[src/rtl/bridge_rr_arbiter_if.sv]
// Request/response bundle between N_REQ senders, the round-robin arbiter and the bridge receiver.
// slave = arbiter side, master = the environment that drives senders and the receiver.
interface bridge_rr_arbiter_if #(
  parameter int WIDTH = 8,
  parameter int N_REQ = 4,
  parameter int ID_W  = $clog2(N_REQ)
);
  logic [N_REQ-1:0]       in_valid;
  logic [N_REQ*WIDTH-1:0] in_data;
  logic [N_REQ-1:0]       in_ready;
  logic                   out_valid;
  logic [WIDTH-1:0]       out_data;
  logic [ID_W-1:0]        out_src;
  logic                   out_ready;

  modport slave (
    input  in_valid, in_data, out_ready,
    output in_ready, out_valid, out_data, out_src
  );

  modport master (
    output in_valid, in_data, out_ready,
    input  in_ready, out_valid, out_data, out_src
  );
endinterface

[src/rtl/bridge_rr_arbiter.sv]
// Round-robin N_REQ:1 valid/ready arbiter into a one-deep output register; word visible 1 cycle after handshake.
// Backpressure: in_ready is granted only while the register is empty or draining this cycle; 1 word/cycle sustained.
module bridge_rr_arbiter #(
  parameter int WIDTH = 8,
  parameter int N_REQ = 4,
  parameter int ID_W  = $clog2(N_REQ)
) (
  input  logic                    i_clk,
  input  logic                    i_rst,
  input  logic                    i_en,
  bridge_rr_arbiter_if.slave      bus,
  output logic                    o_busy
);

  typedef enum logic {EMPTY = 1'b0, FULL = 1'b1} state_t;

  state_t           r_state;
  state_t           w_state_nxt;
  logic [WIDTH-1:0] r_data;
  logic [ID_W-1:0]  r_src;
  logic [ID_W-1:0]  r_rr_ptr;

  logic             w_load_ok;
  logic             w_found;
  logic             w_grant;
  logic [ID_W-1:0]  w_gnt_idx;
  logic [ID_W-1:0]  w_ptr_nxt;
  logic [WIDTH-1:0] w_gnt_data;

  assign w_load_ok = i_en & ~i_rst & ((r_state == EMPTY) | bus.out_ready);
  assign w_grant   = w_load_ok & w_found;

  // Scan from rr_ptr upward; wrap is an explicit compare so non-power-of-2 N_REQ works.
  always_comb begin
    logic [ID_W:0] idx;
    w_found   = 1'b0;
    w_gnt_idx = '0;
    idx       = '0;
    for (int k = 0; k < N_REQ; k++) begin
      idx = {1'b0, r_rr_ptr} + (ID_W+1)'(k);
      if (idx >= (ID_W+1)'(N_REQ)) begin
        idx = idx - (ID_W+1)'(N_REQ);
      end
      if (!w_found && bus.in_valid[idx[ID_W-1:0]]) begin
        w_found   = 1'b1;
        w_gnt_idx = idx[ID_W-1:0];
      end
    end
  end

  always_comb begin
    w_gnt_data = '0;
    for (int i = 0; i < N_REQ; i++) begin
      if (w_gnt_idx == ID_W'(i)) begin
        w_gnt_data = bus.in_data[i*WIDTH +: WIDTH];
      end
    end
  end

  always_comb begin
    bus.in_ready = '0;
    for (int i = 0; i < N_REQ; i++) begin
      bus.in_ready[i] = w_grant && (w_gnt_idx == ID_W'(i));
    end
  end

  assign w_ptr_nxt = (w_gnt_idx == ID_W'(N_REQ-1)) ? '0 : w_gnt_idx + ID_W'(1);

  always_comb begin
    w_state_nxt = r_state;
    if (w_grant) begin
      w_state_nxt = FULL;
    end else if ((r_state == FULL) && bus.out_ready) begin
      w_state_nxt = EMPTY;
    end
  end

  always_ff @(posedge i_clk) begin
    if (i_rst) begin
      r_state  <= EMPTY;
      r_data   <= '0;
      r_src    <= '0;
      r_rr_ptr <= '0;
    end else begin
      r_state <= w_state_nxt;
      if (w_grant) begin
        r_data   <= w_gnt_data;
        r_src    <= w_gnt_idx;
        r_rr_ptr <= w_ptr_nxt;
      end
    end
  end

  assign bus.out_valid = (r_state == FULL);
  assign bus.out_data  = r_data;
  assign bus.out_src   = r_src;
  assign o_busy        = (r_state == FULL) | (|bus.in_valid);

endmodule

[src/flat_wrapper.sv]
// flat-port wrapper written by rule: the top's interface ports become plain ports
module bridge_rr_arbiter_flat 
#(
  parameter int WIDTH = 8,
  parameter int N_REQ = 4,
  parameter int ID_W  = $clog2(N_REQ)
)
  (i_clk, i_rst, i_en, o_busy, bus_in_valid, bus_in_data, bus_out_ready, bus_in_ready, bus_out_valid, bus_out_data, bus_out_src);
  bridge_rr_arbiter_if #(.WIDTH(WIDTH), .N_REQ(N_REQ), .ID_W(ID_W)) bus_i ();
  input  logic i_clk;
  input  logic i_rst;
  input  logic i_en;
  output logic o_busy;
  input wire logic [$bits(bus_i.in_valid)-1:0] bus_in_valid;
  input wire logic [$bits(bus_i.in_data)-1:0] bus_in_data;
  input wire logic [$bits(bus_i.out_ready)-1:0] bus_out_ready;
  output wire logic [$bits(bus_i.in_ready)-1:0] bus_in_ready;
  output wire logic [$bits(bus_i.out_valid)-1:0] bus_out_valid;
  output wire logic [$bits(bus_i.out_data)-1:0] bus_out_data;
  output wire logic [$bits(bus_i.out_src)-1:0] bus_out_src;
  assign bus_i.in_valid = bus_in_valid;
  assign bus_i.in_data = bus_in_data;
  assign bus_i.out_ready = bus_out_ready;
  assign bus_in_ready = bus_i.in_ready;
  assign bus_out_valid = bus_i.out_valid;
  assign bus_out_data = bus_i.out_data;
  assign bus_out_src = bus_i.out_src;
  bridge_rr_arbiter #(.WIDTH(WIDTH), .N_REQ(N_REQ), .ID_W(ID_W)) u_core (.i_clk(i_clk), .i_rst(i_rst), .i_en(i_en), .bus(bus_i), .o_busy(o_busy));
endmodule
[config.mk]
export PLATFORM = ihp-sg13g2
export DESIGN_NAME = bridge_rr_arbiter_flat
export DESIGN_NICKNAME = d
export VERILOG_FILES = /design/src/rtl/bridge_rr_arbiter_if.sv /design/src/rtl/bridge_rr_arbiter.sv /design/src/flat_wrapper.sv
export SDC_FILE = /design/constraint.sdc
export NUM_CORES = 1
export LEC_CHECK = 0
export ABC_AREA = 1
export BUFFER_PORTS_ARGS = -buffer_cell sg13g2_buf_4
export CORE_MARGIN = 20
export CORE_UTILIZATION = 45
export CTS_BUF_LIST = sg13g2_buf_8
export CTS_CLUSTER_SIZE = 4
export DETAILED_ROUTE_END_ITERATION = 10
export GPL_ROUTABILITY_DRIVEN = 0
export PLACE_DENSITY = 0.74
export SYNTH_ARGS = -nofsm -noshare
export SYNTH_HDL_FRONTEND = slang
export SYNTH_SLANG_ARGS = --single-unit
[constraint.sdc]
create_clock -name i_clk -period 1.7 [get_ports i_clk]
set_input_delay 0 -clock i_clk [delete_from_list [all_inputs] [get_ports i_clk]]
set_output_delay 0 -clock i_clk [all_outputs]
set_load 0.02 [all_outputs]
==> flow_metrics.env, run 1 <==
export IMPL_n_tap_cell=0
export IMPL_diodes=0
export IMPL_leakage_uw=0.1022
export IMPL_synth_distinct_cells=22
export IMPL_slew_headroom_pct=92.75
export IMPL_crit_path_start_kind="flop"
export IMPL_dp_hpwl_um=4996
export IMPL_min_to="u_core.bus.out_src[0]$_SDFFE_PP0P_"
export IMPL_clock_skew_ns=0.0003182
export IMPL_path_max_fanout=8
export IMPL_fmax_mhz=658.2
export IMPL_timing_final_crit_share_pct=89.37
export IMPL_hold_start="i_rst"
export IMPL_nNetsFinal=310
export IMPL_holdWs_ns=0.02001
export IMPL_core_area_um2=4349
export IMPL_synth_area_um2=2094
export IMPL_r2r_end="u_core.bus.out_data[1]$_SDFFE_PP0P_"
export IMPL_worstSkewPairLatency_ns=0.13
export IMPL_ff2ff_setup_slack_ns=0.18
export IMPL_clock_path_buffers=2
export IMPL_wl_um=5746
export IMPL_fin_cells=269
export IMPL_ys_ff_latch=13
export IMPL_drt_metal2_wl_um=3109
export IMPL_synth_top_area_share_pct=30.42
export IMPL_crit_arrival_ns=1.53
export IMPL_fillers=221
export IMPL_grt_max_degree=9
export IMPL_cts_root_buf="buf_8"
export IMPL_multi_input_area_um2=1286
export IMPL_synth_top_cell_by_area="dfrbpq_1"
export IMPL_setup_violations=0
export IMPL_dr_wl_metal3_um=2494
export IMPL_wl_per_cell_um=21.36
export IMPL_timing_setup_critical_path_class="flop to flop"
export IMPL_syn_inst=189
export IMPL_cts_tree="done"
export IMPL_dieArea_um2=11710
export IMPL_via_per_inst=5.227
export IMPL_r2r_cells=16
export IMPL_finalHoldViolations=0
export IMPL_fin_crit_ns=1.519
export IMPL_grt_antenna_before_repair=0
export IMPL_drive_gt1_share_pct=27.88
export IMPL_status="finished, final reports clean"
export IMPL_drc=0
export IMPL_worstHoldPathCells=2
export IMPL_rsz0062_at_grt="no"
export IMPL_cellPowerDensity_nw_per_um2=356.8
export IMPL_placed_cells=261
export IMPL_drtIter0Drc=60
export IMPL_pre_cts_ws_ns=0.07283
export IMPL_drv_fanout=0
export IMPL_grt_overflow_total=0
export IMPL_synthTopCellsByArea="dfrbpq_1 30%, nand2_1 23%, nand3_1 9.5%, nor2_1 9.4%, a21oi_1 4.8%"
export IMPL_timing_rr_start="u_core.r_rr_ptr[0]$_SDFFE_PP0P_"
export IMPL_irDropWorstVdd_mv=10.51
export IMPL_grtUsageTotal_pct=6.923
export IMPL_seq_area_um2=638.7
export IMPL_via_count=1406
export IMPL_setup_tns_ns=0
export IMPL_worstSetupEndpointType="flop"
export IMPL_cts_inserted_buffers=3
export IMPL_maxCapViolCount=0
export IMPL_layout_cells_most_common="nand2_1"
export IMPL_io_pins=56
export IMPL_routed_wl_metal4_um=141
export IMPL_drtAntennaViolNets=0
export IMPL_grt_pass1_wl_um=9158
export IMPL_grt_pass1_vias=1456
export IMPL_clock_sinks=13
export IMPL_final_cell_mix="67 x nand2_1, 56 x buf_4, 25 x nor2_1, 22 x nand3_1"
export IMPL_timing_final_ws_setup_ns=0.1808
export IMPL_avgSynthCellArea_um2=11.08
export IMPL_clk_pin_slew_ns=0.03
export IMPL_firstDrtPassIters=4
export IMPL_cp_required_ns=1.71
export IMPL_cts_max_level=1
export IMPL_die_height_um=108.2
export IMPL_start_util_pct=48.14
export IMPL_fp_dieW_um=108.2
export IMPL_hold_path_class="input pin to flop"
export IMPL_core_rowCount=17
export IMPL_io_buffers=55
export IMPL_tightest_slew_ns=0.1818
export IMPL_synth_yosys_warnings=1
export IMPL_synth_yosys_seq_area_share_pct=30.42
export IMPL_syn_to_final_growth_pct=47.92
export IMPL_drv_slew=0
==> timing repair <==
| action | 4_1_cts | 5_1_grt |
|---|---|---|
| endpoints found under the setup margin | 0 | 12 |
| hold endpoints to repair | 0 | 0 |
| resized for setup | 0 | 6 |
| setup buffers | 0 | 4 |
| hold buffers | 0 | 0 |
==> area by class of cell <==
class	instances	area share, %
clock buffer	3	2.285
clock inverter	1	0.1757
inverter	13	2.343
multi-input combinational	155	41.53
sequential	13	20.62
tie	13	3.046
timing repair buffer	71	29.99
==> critical path, stage by stage (launching register included) <==
cell and delay, ns:
dfrbpq_2 0.22, inv_2 0.08, buf_1 0.11, nand2_1 0.05
nand2_1 0.05, nor2_1 0.04, nor2_1 0.09, nand2_1 0.07
nor2_1 0.09, inv_1 0.05, nand2_2 0.05, buf_4 0.11
nor2_2 0.08, nand2_1 0.05, nand2_1 0.05, nor3_1 0.14
nor2b_1 0.05
==> sequential cells by signal, indices dropped and copies added (netlist names) <==
signal	cells
u_core.bus.out_data	8
u_core.bus.out_valid	1
u_core.bus.out_src	2
u_core.r_rr_ptr	2
==> per-layer routing <==
layer | global-route usage [%] | part of all wire (%) | vias up
Metal5 | 0 | 0 | -
Metal3 | 10.44 | 43 | 29
Metal4 | 0.08091 | 2.5 | 0
Metal1 | - | - | 757
Metal2 | 18.20 | 54 | 620
==> logic make-up after synthesis <==
family	share of synthesized area, %
compound gates	7.539
other cells	0.3466
simple gates	51.99
buf+inv	8.319
flops	30.42
xor+xnor	1.386
==> power by group <==
group	switching [uW]	internal, uW	total, uW
sequential	15.5	455	470
combinational	239	188	427
clock	75.5	132	208
total	330	775	1100
==> cell usage after synthesis, drive strengths merged <==
| cell type | n |
|---|---|
| xnor2 | 1 |
| nor2 | 31 |
| xor2 | 1 |
| a21oi | 11 |
| nand3 | 22 |
| nor3 | 6 |
| nor2b | 6 |
| dfrbpq | 13 |
| o21ai | 5 |
| tiehi | 1 |
| nand4 | 1 |
| nor4 | 1 |
| nand2 | 69 |
| inv | 13 |
| a21o | 1 |
| buf | 7 |
==> per-stage QoR <==
stage	util (%)	total power (uW)	area, um^2
final	71.21	1105	3097
after global routing	71.21	1165	3097
after CTS	70.00	1083	3045
after floorplan	-	734.5	2181
after detailed placement	68.25	874.5	2968
after global placement	68.25	862.9	2968
==> worst max path at each step <==
stage / slack, ns / from / cells after the start / endpoint
finish: 0.18 / u_core.r_rr_ptr[0]$_SDFFE_PP0P_ / 16 / u_core.bus.out_data[1]$_SDFFE_PP0P_
floorplan: 0.39 / u_core.r_rr_ptr[0]$_SDFFE_PP0P_ / 13 / u_core.r_rr_ptr[1]$_SDFFE_PP0P_
CTS: 0.04 / u_core.r_rr_ptr[0]$_SDFFE_PP0P_ / 15 / bus_in_ready[1]
global route: 0.0008 / u_core.r_rr_ptr[0]$_SDFFE_PP0P_ / 16 / u_core.bus.out_data[0]$_SDFFE_PP0P_
detailed placement: 0.07 / u_core.r_rr_ptr[0]$_SDFFE_PP0P_ / 14 / u_core.bus.out_data[2]$_SDFFE_PP0P_
global placement: 0.14 / u_core.r_rr_ptr[0]$_SDFFE_PP0P_ / 11 / u_core.bus.out_data[1]$_SDFFE_PP0P_
No activity file was read; power rests on OpenSTA's default activity.
==> inputs of run 2 (changes only) <==
Settings changed: RECOVER_POWER set to 50.
==> run 2 against run 1 <==
Clock power hardly changed. Final area down 2.6%. Combinational power shrank 4%. Highest routed layer unchanged. Count of clock-buffer cells in the layout did not move. Clock skew hardly changed. Flip-flop and latch count stayed put. Worst setup slack improved by 0.0027 ns. Die area unchanged. Worst hold slack barely moved.
==> flow_metrics.env, run 2 (synthesis results as in run 1) <==
export IMPL_fp_dieW_um=108.2
export IMPL_crit_path_start_kind="flop"
export IMPL_finalHoldViolations=0
export IMPL_irDropWorstVdd_mv=15.18
export IMPL_drtAntennaViolNets=0
export IMPL_fmax_mhz=659.4
export IMPL_wl_um=5750
export IMPL_path_max_fanout=8
export IMPL_worstSkewPairLatency_ns=0.13
export IMPL_clk_pin_slew_ns=0.03
export IMPL_clock_path_buffers=2
export IMPL_layout_cells_most_common="nand2_1"
export IMPL_firstDrtPassIters=4
export IMPL_placed_cells=261
export IMPL_nNetsFinal=310
export IMPL_largest_register_ffs=8
export IMPL_min_to="u_core.bus.out_src[0]$_SDFFE_PP0P_"
export IMPL_via_per_inst=5.197
export IMPL_final_cell_mix="67 x nand2_1, 45 x buf_4, 25 x nor2_1, 22 x nand3_1, 22 x buf_1"
export IMPL_fin_cells=269
export IMPL_cp_top_family="simple AND/OR/NAND/NOR gates"
export IMPL_die_height_um=108.2
export IMPL_pre_cts_ws_ns=0.07283
export IMPL_dp_hpwl_um=4996
export IMPL_ff2ff_setup_slack_ns=0.18
export IMPL_clock_sinks=13
export IMPL_timing_setup_critical_path_class="flop to flop"
export IMPL_drtIter0Drc=50
export IMPL_worstSetupEndpointType="flop"
export IMPL_fillers=232
export IMPL_wl_per_cell_um=21.38
export IMPL_cpPeakStageDelay_ns=0.22
export IMPL_start_util_pct=48.14
export IMPL_hold_start="i_rst"
export IMPL_status="finished, final reports clean"
export IMPL_ctsHoldBuffers=0
export IMPL_n_tap_cell=0
export IMPL_cts_root_buf="buf_8"
export IMPL_cp_required_ns=1.71
export IMPL_setup_violations=0
export IMPL_setup_tns_ns=0
export IMPL_timing_final_ws_setup_ns=0.1834
export IMPL_io_pins=56
export IMPL_r2r_cells=16
export IMPL_cts_max_level=1
export IMPL_drv_slew=0
export IMPL_grt_max_degree=9
export IMPL_dieArea_um2=11710
export IMPL_fin_area_um2=3017
export IMPL_grt_overflow_total=0
export IMPL_maxCapViolCount=0
export IMPL_crit_buf_inv=4
export IMPL_syn_to_final_growth_pct=44.11
export IMPL_grt_pass1_wl_um=9158
export IMPL_drive_gt1_share_pct=23.79
export IMPL_cpMaxStageDelayCell="dfrbpq_2"
export IMPL_crit_arrival_ns=1.53
export IMPL_r2r_end="u_core.bus.out_data[1]$_SDFFE_PP0P_"
export IMPL_io_buffers=55
export IMPL_leakage_uw=0.1038
export IMPL_via_count=1398
export IMPL_drv_fanout=0
export IMPL_drc=0
export IMPL_fin_crit_ns=1.517
export IMPL_cts_inserted_buffers=3
export IMPL_core_area_um2=4349
export IMPL_hold_path_class="input pin to flop"
export IMPL_crit_chain="inv_2 > buf_1 > nand2_1 > nand2_1 > nor2_1 > nor2_1 > nand2_1 > nor2_1 > inv_1 > nand2_2 > buf_4 > nor2_2 > nand2_1 > nand2_1 > nor3_1 > nor2b_1"
export IMPL_placed_cell_area_um2=2968
export IMPL_grtUsageTotal_pct=6.923
export IMPL_rsz0062_at_grt="no"
export IMPL_cts_tree="done"
export IMPL_grt_antenna_before_repair=0
export IMPL_cellPowerDensity_nw_per_um2=360.7
export IMPL_worstHoldPathCells=2
export IMPL_grt_pass1_vias=1456
export IMPL_tightest_slew_ns=0.1836
export IMPL_timing_final_crit_share_pct=89.21
export IMPL_diodes=0
export IMPL_slew_headroom_pct=92.68
export IMPL_core_rowCount=17
export IMPL_clock_skew_ns=0.0001988
export IMPL_crit_top_cell="nand2_1"
export IMPL_timing_rr_start="u_core.r_rr_ptr[0]$_SDFFE_PP0P_"
run 2: stage by stage:
step / total power (uW) / util (%) / hold slack [ns]
final: 1088 / 69.38 / 0.01985
after global routing: 1148 / 69.38 / 0.01944
after CTS: 1083 / 70.00 / 0.01771
after detailed placement: 874.5 / 68.25 / 0.1559
after global placement: 862.9 / 68.25 / 0.1520
after floorplan: 734.5 / - / 0.05272
run 2: how the worst max path moves through the flow:
stage / from / cells after the start / endpoint
after CTS: u_core.r_rr_ptr[0]$_SDFFE_PP0P_ / 15 / bus_in_ready[1]
after floorplan: u_core.r_rr_ptr[0]$_SDFFE_PP0P_ / 13 / u_core.r_rr_ptr[1]$_SDFFE_PP0P_
after global placement: u_core.r_rr_ptr[0]$_SDFFE_PP0P_ / 11 / u_core.bus.out_data[1]$_SDFFE_PP0P_
final: u_core.r_rr_ptr[0]$_SDFFE_PP0P_ / 16 / u_core.bus.out_data[1]$_SDFFE_PP0P_
after global routing: u_core.r_rr_ptr[0]$_SDFFE_PP0P_ / 16 / u_core.bus.out_data[0]$_SDFFE_PP0P_
after detailed placement: u_core.r_rr_ptr[0]$_SDFFE_PP0P_ / 14 / u_core.bus.out_data[2]$_SDFFE_PP0P_
run 2: where the power goes:
part	internal [uW]	switching [uW]
combinational	172	239
clock	132	76.3
sequential	455	14.0
total	759	330
run 2: what timing repair did:
action,4_1_cts,5_1_grt
hold endpoints to repair,0,0
gates resized for setup,0,6
endpoints found under the setup margin,0,12
setup buffers,0,4
run 2: cell type report:
| type | count | area, um^2 | share of cell area, % |
|---|---|---|---|
| tie cells | 13 | 94.35 | 3.127 |
| clock inverters | 1 | 5.443 | 0.1804 |
| flip-flops and latches | 13 | 638.7 | 21.17 |
| multi-input cells | 155 | 1286 | 42.63 |
| inverters | 13 | 72.58 | 2.405 |
| clock buffers | 3 | 70.76 | 2.345 |
| repair buffers | 71 | 849.1 | 28.14 |
run 2: metal layers:
| metal | wire (um) | share of wire, % | up-vias | track usage (%) |
|---|---|---|---|---|
| Metal1 | - | - | 757 | - |
| Metal5 | 0 | 0 | - | 0 |
| Metal3 | 2488 | 43 | 26 | 10.44 |
| Metal2 | 3137 | 55 | 615 | 18.20 |
| Metal4 | 124 | 2.2 | 0 | 0.08091 |
==> inputs of run 3 (changes only) <==
Settings changed: BUFFER_PORTS_ARGS -buffer_cell sg13g2_buf_4 to -buffer_cell sg13g2_buf_2, CTS_CLUSTER_SIZE 4 to unset.
Clock period 1.7 ns to 1.65 ns, I/O delays scaled along.
==> run 3 against run 2 <==
Flip-flop and latch count is the same. Largest cell class unchanged. Worst hold slack better by 0.015 ns. Final area fell by 8.4%. First-iteration DRC count grew 46%. Sequential power grew 3%. Routed wire length decreased by 7.2%. Die area unchanged.
==> flow_metrics.env, run 3 (synthesis results as in run 1) <==
export IMPL_layout_cells_most_common="nand2_1"
export IMPL_nNetsFinal=309
export IMPL_clk_pin_slew_ns=0.03
export IMPL_leakage_uw=0.1067
export IMPL_worstSkewPairLatency_ns=0.13
export IMPL_setup_violations=0
export IMPL_via_count=1366
export IMPL_ctsHoldBuffers=0
export IMPL_worstHoldPathCells=2
export IMPL_cts_inserted_buffers=3
export IMPL_drv_slew=0
export IMPL_irDropWorstVdd_mv=3.257
export IMPL_grt_pass1_vias=1394
export IMPL_final_core_util_pct=63.54
export IMPL_wl_per_cell_um=19.91
export IMPL_hold_path_class="input pin to flop"
export IMPL_firstDrtPassIters=4
export IMPL_io_pins=56
export IMPL_cpPeakStageDelay_ns=0.22
export IMPL_start_util_pct=48.14
export IMPL_slew_headroom_pct=92.31
export IMPL_cts_tree="done"
export IMPL_crit_arrival_ns=1.50
export IMPL_crit_top_cell="nor2_1"
export IMPL_cpMaxStageDelayCell="dfrbpq_2"
export IMPL_grt_pass1_wl_um=8748
export IMPL_r2r_cells=14
export IMPL_core_area_um2=4349
export IMPL_clock_sinks=13
export IMPL_crit_chain="buf_2 > nand2_1 > a21oi_1 > nor2_1 > nand2_1 > nor2_1 > inv_1 > nand2_2 > buf_4 > buf_1 > nand3_1 > nand3_1 > nor2b_1 > nor2_1"
export IMPL_grt_antenna_before_repair=0
export IMPL_rsz0062_at_grt="yes"
export IMPL_diodes=0
export IMPL_grt_overflow_total=0
export IMPL_cts_max_level=1
export IMPL_path_max_fanout=8
export IMPL_maxCapViolCount=0
export IMPL_grt_max_degree=9
export IMPL_drive_gt1_share_pct=22.39
export IMPL_drtAntennaViolNets=0
export IMPL_worstSetupEndpointType="flop"
export IMPL_dp_hpwl_um=4529
export IMPL_final_cell_mix="67 x nand2_1, 46 x buf_2, 27 x nor2_1, 23 x buf_1, 22 x nand3_1"
export IMPL_postCtsSetupBuffers=0
export IMPL_timing_setup_critical_path_class="flop to flop"
export IMPL_ff2ff_setup_slack_ns=0.16
export IMPL_tightest_slew_ns=0.1929
export IMPL_crit_path_start_kind="flop"
export IMPL_timing_final_crit_share_pct=90.13
export IMPL_drc=0
export IMPL_cts_root_buf="buf_8"
export IMPL_r2r_end="u_core.bus.out_data[3]$_SDFFE_PP0P_"
export IMPL_via_per_inst=5.097
export IMPL_core_rowCount=17
export IMPL_clock_skew_ns=0.002101
export IMPL_syn_to_final_growth_pct=31.98
export IMPL_power_uw=1083
export IMPL_grtUsageTotal_pct=6.595
export IMPL_cellPowerDensity_nw_per_um2=391.8
export IMPL_hold_start="i_rst"
export IMPL_io_buffers=55
export IMPL_dieArea_um2=11710
export IMPL_status="finished, final reports clean"
export IMPL_fmax_mhz=672.4
export IMPL_die_height_um=108.2
export IMPL_finalHoldViolations=0
export IMPL_min_to="u_core.bus.out_src[1]$_SDFFE_PP0P_"
export IMPL_fin_crit_ns=1.487
export IMPL_placed_cell_area_um2=2689
export IMPL_drv_fanout=0
export IMPL_setup_tns_ns=0
export IMPL_wl_um=5337
export IMPL_clock_path_buffers=2
export IMPL_fp_dieW_um=108.2
export IMPL_largest_register_ffs=8
export IMPL_drtIter0Drc=73
export IMPL_fin_area_um2=2763
export IMPL_n_tap_cell=0
export IMPL_cp_required_ns=1.67
export IMPL_timing_rr_start="u_core.r_rr_ptr[0]$_SDFFE_PP0P_"
-- run 3: changes by cell type in the layout (fill, tap and decap cells not counted), sizes merged --
cell  delta
buf      -1
-- run 3: where the power goes --
part           total, uW  internal [uW]  switching [uW]
registers            481            468            13.1
clock network        219            136            82.9
logic                382            147             235
-- run 3: timing repair --
| action | 4_1_cts | 5_1_grt |
|---|---|---|
| endpoints found under the setup margin | 0 | 10 |
| resized for setup | 0 | 5 |
| endpoints found under the hold margin | 0 | 0 |
-- run 3: area by class of cell --
class	instances	area, um^2
clock buffers	3	70.76
clock inverters	1	5.443
fillers	277	1586
inverters	13	72.58
multi-input cells	155	1283
flip-flops and latches	13	638.7
tie cells	13	94.35
repair buffers	70	598.8
-- run 3: through the flow --
| stage | cells | hold slack, ns | setup WS, ns |
|---|---|---|---|
| after CTS | 268 | 0.03798 | 0.07770 |
| final | 268 | 0.03530 | 0.1629 |
| after floorplan | 201 | 0.05272 | 0.3392 |
| after global routing | 268 | 0.04026 | -0.03833 |
| after global placement | 264 | 0.1669 | 0.1019 |
| after detailed placement | 264 | 0.1763 | 0.09104 |
-- run 3: critical path: cells and delay by family (launching register included) --
kind	cells	cell delay [ns]
DFF	1	0.22
AOI/OAI and AO/OA	1	0.13
and+or+nand+nor	9	0.63
buffers and inverters	4	0.39
-- run 3: how the worst max path moves through the flow --
stage / cells after the start / end / slack, ns / start
floorplan: 13 / u_core.r_rr_ptr[1]$_SDFFE_PP0P_ / 0.34 / u_core.r_rr_ptr[0]$_SDFFE_PP0P_
CTS: 14 / u_core.bus.out_data[3]$_SDFFE_PP0P_ / 0.08 / u_core.r_rr_ptr[0]$_SDFFE_PP0P_
detailed placement: 14 / u_core.bus.out_data[3]$_SDFFE_PP0P_ / 0.09 / u_core.r_rr_ptr[0]$_SDFFE_PP0P_
finish: 14 / u_core.bus.out_data[3]$_SDFFE_PP0P_ / 0.16 / u_core.r_rr_ptr[0]$_SDFFE_PP0P_
global route: 16 / u_core.bus.out_data[3]$_SDFFE_PP0P_ / -0.04 / u_core.r_rr_ptr[0]$_SDFFE_PP0P_
global placement: 14 / u_core.bus.out_data[3]$_SDFFE_PP0P_ / 0.10 / u_core.r_rr_ptr[0]$_SDFFE_PP0P_
-- run 3: routing by layer --
metal | part of all wire, % | global-route usage, % | wire length [um] | up-vias
Metal5 | 0 | 0 | 0 | -
Metal4 | 0.30 | 0 | 16 | 0
Metal3 | 47 | 10.68 | 2483 | 6
Metal2 | 53 | 16.42 | 2837 | 604
Metal1 | - | - | - | 756
